### src/rtl/decompress_stream.sv
// Two-stage streaming Kyber coefficient decompressor: y -> round(Q*y / 2^D), ties up.
// Each output carries its position within the polynomial and flags the last one.
module decompress_stream #(
  parameter int unsigned D = 10,
  parameter int unsigned Q = 3329,
  parameter int unsigned N = 256
) (
  input  logic         clk,
  input  logic         rst,
  input  logic         in_valid,
  input  logic [D-1:0] in_coeff,
  output logic         in_ready,
  output logic         out_valid,
  output logic [11:0]  out_coeff,
  output logic [7:0]   out_index,
  output logic         out_last,
  input  logic         out_ready,
  output logic         frame_done
);

  // y*Q + 2^(D-1) stays below 4096 * 2^D, so D+12 bits never overflow.
  localparam int unsigned PW      = D + 12;
  localparam logic [PW-1:0] Half  = PW'(1) << (D - 1);
  localparam logic [7:0]  LastIdx = 8'(N - 1);

  logic          r_s1_valid;
  logic [PW-1:0] r_s1_prod;
  logic [7:0]    r_s1_idx;
  logic          r_s2_valid;
  logic [11:0]   r_s2_coeff;
  logic [7:0]    r_s2_idx;
  logic          r_s2_last;
  logic [7:0]    r_in_cnt;
  logic          r_frame_done;

  logic          w_adv;
  logic          w_in_xfer;
  logic          w_out_xfer;
  logic [PW-1:0] w_prod;
  logic [PW-1:0] w_sum;
  logic [11:0]   w_round;

  assign w_adv      = !r_s2_valid || out_ready;
  assign w_in_xfer  = in_valid && w_adv;
  assign w_out_xfer = out_valid && out_ready;
  assign w_prod     = PW'(in_coeff) * PW'(Q);
  assign w_sum      = r_s1_prod + Half;
  assign w_round    = w_sum[D +: 12];

  assign in_ready   = w_adv;
  // Outputs read as zero while reset is applied, before the registers clear.
  assign out_valid  = r_s2_valid && !rst;
  assign out_coeff  = rst ? 12'd0 : r_s2_coeff;
  assign out_index  = rst ? 8'd0 : r_s2_idx;
  assign out_last   = r_s2_valid && r_s2_last && !rst;
  assign frame_done = r_frame_done;

  always_ff @(posedge clk) begin
    if (rst) begin
      r_s1_valid   <= 1'b0;
      r_s1_prod    <= '0;
      r_s1_idx     <= '0;
      r_s2_valid   <= 1'b0;
      r_s2_coeff   <= '0;
      r_s2_idx     <= '0;
      r_s2_last    <= 1'b0;
      r_in_cnt     <= '0;
      r_frame_done <= 1'b0;
    end else begin
      if (w_adv) begin
        r_s1_valid <= w_in_xfer;
        if (w_in_xfer) begin
          r_s1_prod <= w_prod;
          r_s1_idx  <= r_in_cnt;
        end
        r_s2_valid <= r_s1_valid;
        if (r_s1_valid) begin
          r_s2_coeff <= w_round;
          r_s2_idx   <= r_s1_idx;
          r_s2_last  <= (r_s1_idx == LastIdx);
        end
      end
      if (w_in_xfer) begin
        r_in_cnt <= (r_in_cnt == LastIdx) ? 8'd0 : r_in_cnt + 8'd1;
      end
      r_frame_done <= w_out_xfer && r_s2_last;
    end
  end

endmodule

### config.mk
export PLATFORM = asap7
export DESIGN_NAME = decompress_stream
export DESIGN_NICKNAME = d
export VERILOG_FILES = /design/src/rtl/decompress_stream.sv
export SDC_FILE = /design/constraint.sdc
export NUM_CORES = 1
export LEC_CHECK = 0
export ABC_AREA = 1
export BUFFER_PORTS_ARGS = -buffer_cell BUFx2_ASAP7_75t_R
export CORE_MARGIN = 1
export CORE_UTILIZATION = 56
export CORNER = BC
export CTS_BUF_LIST = BUFx8_ASAP7_75t_R
export CTS_CLUSTER_SIZE = 14
export DETAILED_ROUTE_END_ITERATION = 7
export PLACE_DENSITY_LB_ADDON = 0.25
export SYNTH_ARGS = -nofsm -noshare
export SYNTH_HDL_FRONTEND = slang
export SYNTH_SLANG_ARGS = --single-unit
### constraint.sdc
# times in ps, capacitances in fF
create_clock -name clk -period 570 [get_ports clk]
set_input_delay 114 -clock clk [delete_from_list [all_inputs] [get_ports clk]]
set_output_delay 114 -clock clk [all_outputs]
set_load 2 [all_outputs]
==> After elaboration in Yosys (flattened, before gate mapping) <==
Cells that the tools add are included.
{ "classes": {"add_sub_neg": 2, "n_mul": 1, "n_eq_ne": 2, "n_mux": 3, "reduce_logical": 11} }
{ "ops": {"columns": ["op", "count"], "rows": [
  ["$add 22x10->22 const B", 1],
  ["$mul 10x12->22 const B", 1],
  ["$eq 8x8->1 const B", 2],
  ["$mux 8", 2],
  ["$mux 12", 1],
  ["$add 8x1->8 const B", 1],
  ["$logic_and 1x1->1", 6],
  ["$reduce_and 2->1", 2],
  ["$logic_not 1->1", 2],
  ["$logic_or 1x1->1", 1]
]} }
{ "totals": {"register_bits": 62, "in_bits": 14, "output_inout_bits": 24, "word_cells": 28} }

==> Depth between registers and ports, before layout <==
Gate-level depths: netlist of the first run.
{ "depth": {"word_depth": 4, "mapped_depth": 17, "ltp_nobuf": 16} }

==> Worst setup path after synthesis of the first run <==
No wires, ideal clock.
{ "synth_path": {"path_kind": "input -> register", "startpoint": "in in_coeff[1]", "endpoint": "reg r_s1_prod[20]", "t_arrival_ps": 387.0, "setup_slack_ps": 171.9, "cell_stages": 15, "path_buffers": 1, "cell_sequence": "BUFx2 -> XOR2x2 -> OA21x2 -> XOR2x2 -> FAx1 -> NOR2x1 -> NAND2x1 -> NAND2x1 -> AO21x1 -> NAND2x1 -> INVx2 -> OAI21x1 -> INVx2 -> NAND3x1 -> AOI21x1"} }
{ "synth_between": {"elab_chain_len": 1} }
{ "synth_lines": {"columns": ["item", "line_no", "text"], "rows": [
  ["from (decl)", "11", "input logic [D-1:0] in_coeff,"],
  ["$mul 10x12->22", "46", "assign w_prod = PW'(in_coeff) * PW'(Q);"],
  ["to (signal assigned)", "73", "r_s1_prod <= w_prod;"],
  ["to (decl)", "27", "logic [PW-1:0] r_s1_prod;"]
]} }
Every way passes these cells.
A chain may end at the register's enable or synchronous reset.

==> Worst setup path after layout of the first run <==
{ "layout_path": {"startpoint": "in in_coeff[7]", "endpoint": "reg r_s1_prod[19]"} }
The elaborated chain is that of the path after synthesis.

==> results of run 1 <==
final timing paths:
check	from	to	slack, ps
hold reg to reg	r_s1_prod[12]	r_s1_prod[12]	40
setup / recovery	in_coeff[7]	r_s1_prod[19]	190
hold / removal	r_s1_prod[12]	r_s1_prod[12]	40
setup reg to reg	r_s2_valid	r_s2_coeff[6]	299
flip-flops by register name, summed over array words and instances (netlist names):
signal      count
r_s1_prod      13
r_s2_coeff     12
r_in_cnt        8
r_s1_idx        8
r_s2_idx        8
frame_done      1
r_s1_valid      1
r_s2_last       1
r_s2_valid      1
report_power, final:
part	total (uW)	internal, uW	switching [uW]
clock	96.9	44.5	52.4
combinational	146	69.6	76.3
sequential	163	154	8.31
total	405	268	137
routing by layer:
layer | vias to the layer above | part of all wire | GRT usage
M1 | 1388 | - | -
M2 | 1653 | 0.42 | 0.154
M3 | 89 | 0.49 | 0.149
M4 | 17 | 0.059 | 0.0157
M5 | 0 | 0.026 | 0.0211
M6 | 0 | 0 | 0
M7 | - | 0 | 0
critical path, delay by kind of cell:
kind	cells	cell delay, ps
and+or+nand+nor	2	19
adders and majority gates	2	136
buffers and inverters	3	44
xor gates and xnor gates	1	37
AOI/OAI and AO/OA	4	53
layout make-up:
cell class / count / area [um^2] / share of cell area
repair buffers: 37 / 2.70 / 0.0476
inverters: 54 / 2.41 / 0.0425
clock inverters: 3 / 0.321 / 0.00566
flip-flops and latches: 53 / 15.5 / 0.273
clock buffers: 5 / 0.875 / 0.0154
well taps: 70 / 2.04 / 0.0360
multi-input cells: 294 / 32.9 / 0.580
Yosys cell counts (4+ instances only):
| cell type | number |
|---|---|
| NAND2x1 | 23 |
| OA211x2 | 4 |
| XOR2x2 | 26 |
| BUFx2 | 16 |
| NOR2x1 | 48 |
| FAx1 | 5 |
| AND2x2 | 10 |
| OAI21x1 | 13 |
| DFFHQNx1 | 53 |
| AOI21x1 | 38 |
| XNOR2x2 | 8 |
| AO21x1 | 39 |
| OA21x2 | 33 |
| NAND3x1 | 5 |
| NOR2x2 | 4 |
| INVx1 | 51 |
| NAND2x2 | 5 |
| AND3x1 | 13 |
cell families (layout without fill, tap and decap cells):
family | Yosys count | after routing
compound gates | 128 | 128
buf+inv | 73 | 99
simple gates | 120 | 120
xor+xnor | 39 | 39
flops | 53 | 53
fa+ha+maj | 7 | 7
through the flow:
step | power (uW) | utilization | setup WS, ps
after floorplan | 302 | - | 172
after global placement | 312 | 0.611 | 156
after detailed placement | 314 | 0.611 | 149
after CTS | 408 | 0.624 | 189
after global routing | 418 | 0.624 | 177
final | 405 | 0.624 | 190
==> reports/metrics.yaml, run 1 <==
die:
  start_util: 0.576
  ios: 38
  std_cell_rows: 35
  core_um2: 90.8
  dieArea_um2: 136
  die-width_um: 11.7
  die_h_um: 11.7
route:
  ant_nets: 0
  wl_per_cell_um: 1.41
  wl_um: 728
  firstDrtPassIters: 3
  routed-wl-m4_um: 43
  drtIter0Drc: 79
  via_per_inst: 6.10
  vias: 3147
  wirelength_m2_um: 305
  wl_m3_um: 360
  drc_errors: 0
pwr:
  ir_worst_vdd_mv: 2.27
  p_leak_uw: 0.0353
  power_density_mw_per_mm2: 7160
worst_setup_path:
  path_max_fanout: 5
  crit_path_end_kind: "register"
  crit_chain: "BUFx2 > INVx1 > FAx1 > FAx1 > XOR2x2 > AO21x1 > NAND2x1 > INVx2 > OAI21x1 > OAI21x1 > NAND2x1 > AOI21x1"
  critPathSlowestCell: "FAx1"
  critPathRequiredTime_ps: 596
  start_kind: "primary input"
  critPathMaxStageDelay_ps: 73
  r2r_cells: 5
  critical_path_arrival_ps: 406
  worstSetupPathType: "in -> reg"
worst_hold_path:
  hp-class: "reg -> reg"
  hold_depth: 1
placed_design:
  dpl_cell_area_um2: 55.5
  dpl.hpwl_um: 583
  placed_cells: 508
  gp_congestion: 0.497
  numPortBuffers: 37
yosys:
  synth_comb_area_leader: "compound AO/OA/AOI/OAI gates"
  async_flop_share: 0
  synthCells: 420
  synth_area_per_cell_um2: 0.125
  synth-compound-area-share: 0.255
  synth_area_leaders: "DFFHQNx1, AOI21x1, NOR2x1, XOR2x2, AO21x1"
  yosysTopAreaCell: "DFFHQNx1"
  synth_nets: 439
  synthAdderAreaFrac: 0.0245
  yosysWarnings: 1
  ys_ff_latch: 53
  synthSimpleGateAreaFrac: 0.228
  yosysUniqueCellTypes: 32
  synth_top_area_share: 0.295
  synthXorXnorAreaFrac: 0.121
  synth_area_um2: 52.3
  yosysSeqAreaShare: 0.295
  synthFlopType: "DFFHQNx1"
grt:
  grt_usage: 0.0702
  grt_pass1_vias: 3138
  overflow: 0
  grt_pass1_wl_um: 1300
  grt_max_degree: 48
final_layout:
  final_cells: 516
  final_cell_area_um2: 56.7
  final_cell_mix: "DFFHQNx1, INVx1, NOR2x1"
  diodes: 0
  nNetsFinal: 464
  syn2layout_area_growth_pct: 8.27
  final_common_cell: "DFFHQNx1"
  n_fill_cell: 538
  final_layout_size_suffix_gt1_frac: 0.321
sta:
  rsz0062_at_grt: "no"
  skew_ps: 2.29
  tns_ps: 0
  relSlewSlack: 0.492
  fmax_mhz: 2630
  fin_crit_ps: 380
  slew_viol_final: 0
  tightest_slew_ps: 163
  hold_viol_final: 0
  hold_ws_ps: 39.5
  fin_crit_sh: 0.667
  finalSetupViolCount: 0
clock_network:
  cts-htree-levels: 2
  cts_tree: "built"
  clk_latency_ps: 38
  hold_buffers: 0
  postCtsSetupBuffers: 0
  clockBufferDepth: 2
  ctsResizeCount: 0
  clkSinkCount: 53
  clockRootBuffer: "BUFx8"
  clk_pin_slew_ps: 15
  cts_buffers: 5
flow_run:
  maxCapViolCount: 0
outcome:
  status: "finished clean"
(Power assumes the default switching activity.)
==> run 2: changes to the inputs <==
==> constraint.sdc (replaced) <==
# times in ps, capacitances in fF
create_clock -name clk -period 355 [get_ports clk]
set_input_delay 71 -clock clk [delete_from_list [all_inputs] [get_ports clk]]
set_output_delay 71 -clock clk [all_outputs]
set_load 2 [all_outputs]
==> reports/metrics.yaml, run 2 (synthesis results as in run 1) <==
pwr:
  ir_worst_vdd_mv: 3.35
  pwr-share-seq: 0.396
  p_int_uw: 438
  finalPower_uw: 659
  p_leak_uw: 0.0365
  p_sw_frac: 0.335
  pwr-share-clk: 0.234
  combPwrFrac: 0.370
  power_density_mw_per_mm2: 11300
  p_sw_uw: 221
final_layout:
  syn2layout_area_growth_pct: 11.8
  final_cell_area_um2: 58.5
  largestRegisters: "r_s1_prod x13, r_s2_coeff x12"
  n_fill_cell: 498
  top_register: "r_s1_prod"
  final_layout_size_suffix_gt1_frac: 0.347
  final_common_cell: "DFFHQNx1"
  final_cells: 534
  nNetsFinal: 482
  diodes: 0
  largest_reg_flops: 13
  final_cell_mix: "DFFHQNx1, INVx1, NOR2x1"
route:
  wl_per_cell_um: 1.36
  ant_nets: 0
  firstDrtPassIters: 4
  vias: 3272
  wl_um: 726
  via_per_inst: 6.13
  drtIter0Drc: 36
  drc_errors: 0
worst_hold_path:
  hp-class: "reg -> reg"
  hold_depth: 1
grt:
  overflow: 0
  grt_use_m2: 0.167
  grt_pass1_vias: 3199
  grt_pass1_wl_um: 1330
  grt_usage: 0.0708
  m3_usage: 0.142
  grt_use_m4: 0.0142
  grt_max_degree: 28
  grt_busiest_layer: "M2"
clock_network:
  cts_tree: "built"
  cts_buffers: 5
  postCtsSetupBuffers: 0
  ctsResizeCount: 0
  clk_pin_slew_ps: 16
  clk_latency_ps: 38
  cts-htree-levels: 2
  clockRootBuffer: "BUFx8"
  clockBufferDepth: 2
  clkSinkCount: 53
  hold_buffers: 0
placed_design:
  dpl_cell_area_um2: 57.1
  dpl.hpwl_um: 587
  place_ws_ps: 2.06
  numPortBuffers: 37
  placed_cells: 526
  gp_congestion: 0.503
sta:
  skew_ps: 2.81
  hold_viol_final: 0
  rsz0062_at_grt: "no"
  tns_ps: 0
  fin_ws_ps: 45.6
  finalSetupViolCount: 0
  fin_crit_sh: 0.872
  tightest_slew_ps: 144
  fmax_mhz: 3230
  slew_viol_final: 0
  fin_crit_ps: 309
  relSlewSlack: 0.549
die:
  core_um2: 90.8
  die-width_um: 11.7
  start_util: 0.576
  die_h_um: 11.7
  std_cell_rows: 35
  ios: 38
  dieArea_um2: 136
outcome:
  status: "finished clean"
worst_setup_path:
  crit_path_end_kind: "register"
  path_max_fanout: 3
  critical_path_arrival_ps: 337
  critPathRequiredTime_ps: 383
  r2r_cells: 7
  start_kind: "primary input"
  worstSetupPathType: "in -> reg"
flow_run:
  maxCapViolCount: 0
## run 2: worst paths after layout
| path | start | end | slack (ps) |
|---|---|---|---|
| worst max register to register | r_s1_prod[10] | r_s2_coeff[10] | 141 |
| worst min register to register | r_s1_idx[6] | r_s2_idx[6] | 40 |
| worst max-delay path | in_coeff[5] | r_s1_prod[19] | 46 |
| worst min-delay path | r_s1_idx[6] | r_s2_idx[6] | 40 |
## run 2: metrics by stage
stage	hold WS [ps]	util
2_1_floorplan	37.6	-
3_3_place_gp	39.1	0.629
3_5_place_dp	39.6	0.629
4_1_cts	40.4	0.644
5_1_grt	40.9	0.644
6_report	39.9	0.644
## run 2: area by class of cell
cell class,instances,area [um^2],area share
inverters,54,2.41,0.0411
clock buffers,5,0.875,0.0150
flip-flops and latches,53,15.5,0.264
clock inverters,3,0.510,0.00873
well taps,70,2.04,0.0349
multi-input cells,294,32.9,0.562
repair buffers,55,4.33,0.0740
## run 2: per-layer routing
layer | vias up | part of all wire | routed length, um
M4 | 17 | 0.062 | 45
M2 | 1728 | 0.42 | 305
M5 | 0 | 0.028 | 20
M3 | 103 | 0.49 | 354
M7 | - | 0 | 0
M1 | 1424 | - | -
M6 | 0 | 0 | 0
## run 2: power by group through the flow
stage                     clock, uW  sequential (uW)  combinational [uW]
after detailed placement          0              269                 245
after global routing            161              262                 257
after global placement            0              268                 243
after floorplan                   0              267                 218
after CTS                       156              261                 246
final                           154              261                 244
## run 2: worst max-delay path, stage by stage
cell and delay [ps]:
BUFx2 11, INVx1 11, FAx1 59, BUFx3 20, FAx1 47, XOR2x2 34, AO21x1 15, NAND2x1 11
INVx2 11, OAI21x1 15, OAI21x1 13, NAND2x1 9, AOI21x1 9
==> run 3: changes to the inputs <==
--- a/config.mk
+++ b/config.mk
@@ -13,7 +13,7 @@
 export CTS_BUF_LIST = BUFx8_ASAP7_75t_R
 export CTS_CLUSTER_SIZE = 14
 export DETAILED_ROUTE_END_ITERATION = 7
-export PLACE_DENSITY_LB_ADDON = 0.25
+export PLACE_DENSITY_LB_ADDON = 0.1
 export SYNTH_ARGS = -nofsm -noshare
 export SYNTH_HDL_FRONTEND = slang
 export SYNTH_SLANG_ARGS = --single-unit
==> reports/metrics.yaml, run 3 (synthesis results as in run 1) <==
sta:
  relSlewSlack: 0.641
  rsz0062_at_grt: "no"
  skew_ps: 1.74
  fin_crit_sh: 0.859
  fin_crit_ps: 305
  tns_ps: 0
  hold_viol_final: 0
  tightest_slew_ps: 115
  slew_viol_final: 0
  finalSetupViolCount: 0
  fmax_mhz: 3280
route:
  wl_per_cell_um: 1.35
  wl_um: 718
  ant_nets: 0
  firstDrtPassIters: 4
  drtIter0Drc: 46
  drc_errors: 0
  via_per_inst: 6.14
  vias: 3261
flow_run:
  maxCapViolCount: 0
final_layout:
  seqCellArea_um2: 15.5
  largestRegisters: "r_s1_prod x13, r_s2_coeff x12"
  nNetsFinal: 479
  largest_reg_flops: 13
  multi_input_area_um2: 32.9
  n_fill_cell: 507
  final_cells: 531
  diodes: 0
  final_cell_mix: "DFFHQNx1, INVx1, NOR2x1"
  final_layout_size_suffix_gt1_frac: 0.343
  final_common_cell: "DFFHQNx1"
  top_register: "r_s1_prod"
  syn2layout_area_growth_pct: 10.7
clock_network:
  hold_buffers: 0
  clkSinkCount: 53
  clk_pin_slew_ps: 14
  postCtsSetupBuffers: 0
  cts-htree-levels: 2
  cts_tree: "built"
  clockRootBuffer: "BUFx8"
  clk_latency_ps: 37
  cts_buffers: 5
  ctsResizeCount: 0
  clockBufferDepth: 2
pwr:
  power_density_mw_per_mm2: 11200
  p_leak_uw: 0.0362
  ir_worst_vdd_mv: 4.21
  combPwrFrac: 0.375
  pwr-share-seq: 0.404
  p_sw_uw: 211
  p_int_uw: 434
  pwr-share-clk: 0.221
  p_sw_frac: 0.327
worst_setup_path:
  critPathRequiredTime_ps: 390
  crit_path_end_kind: "register"
  critical_path_arrival_ps: 340
  path_max_fanout: 6
  start_kind: "primary input"
  worstSetupPathType: "in -> reg"
placed_design:
  placed_cells: 523
  dpl.hpwl_um: 594
  numPortBuffers: 37
  gp_congestion: 0.527
worst_hold_path:
  hp-class: "reg -> reg"
die:
  start_util: 0.576
  core_um2: 90.8
  std_cell_rows: 35
  dieArea_um2: 136
  die-width_um: 11.7
  die_h_um: 11.7
  ios: 38
grt:
  grt_pass1_vias: 3187
  overflow: 0
  grt_usage: 0.0692
  grt_max_degree: 28
  grt_pass1_wl_um: 1300
outcome:
  status: "finished clean"
-- run 3: changes by cell type in the layout (fill, tap and decap cells not counted), sizes merged --
cell,delta
INV,+1
BUF,-3
CKINVDC,-1
-- run 3: final timing paths --
check,start,slack (ps),cells after the start,end
setup / recovery,in_coeff[1],50,16,r_s1_prod[20]
hold / removal,r_s1_prod[12],40,1,r_s1_prod[12]
setup reg to reg,r_s1_prod[10],139,7,r_s2_coeff[10]
hold reg to reg,r_s1_prod[12],40,1,r_s1_prod[12]
-- run 3: critical path: stages --
cell and delay [ps]:
BUFx2 18, XOR2x2 31, XOR2x2 28, XNOR2x2 24, OAI22x1 11, FAx1 22, NOR2x1 17, NAND2x1 13
NAND2x1 9, AO21x1 17, NAND2x1 14, INVx2 10, OAI21x1 19, INVx2 11, NAND3x1 12, AOI21x1 10
-- run 3: power groups by stage --
stage	sequential [uW]	combinational, uW	clock [uW]
final	261	242	142
after global routing	262	254	150
after CTS	261	244	145
after detailed placement	269	244	0
after global placement	268	243	0
after floorplan	267	218	0
-- run 3: layer usage --
| layer | share of wire | global-route usage | routed length, um | vias up |
|---|---|---|---|---|
| M1 | - | - | - | 1416 |
| M2 | 0.44 | 0.164 | 314 | 1746 |
| M3 | 0.48 | 0.140 | 348 | 88 |
| M4 | 0.056 | 0.0151 | 40 | 11 |
| M5 | 0.019 | 0.0162 | 14 | 0 |
| M6 | 0 | 0 | 0 | 0 |
| M7 | 0 | 0 | 0 | - |
-- run 3: through the flow --
stage | total power, uW | utilization | setup WS (ps) | hold slack (ps) | area, um^2
after floorplan | 485 | - | 1.02 | 37.6 | 52.3
after global placement | 511 | 0.626 | 7.26 | 39.1 | 56.8
final | 646 | 0.638 | 50.0 | 39.6 | 57.9
after global routing | 666 | 0.638 | 36.9 | 41.1 | 57.9
after detailed placement | 513 | 0.626 | 1.63 | 39.7 | 56.8
after CTS | 650 | 0.638 | 48.6 | 39.9 | 57.9
-- run 3: area by class of cell --
cell class / instances / area share
Inverter: 54 / 0.0415
Clock inverter: 3 / 0.00352
Timing Repair Buffer: 52 / 0.0702
Sequential cell: 53 / 0.267
Multi-Input combinational cell: 294 / 0.567
Clock buffer: 5 / 0.0151
Tap cell: 70 / 0.0352
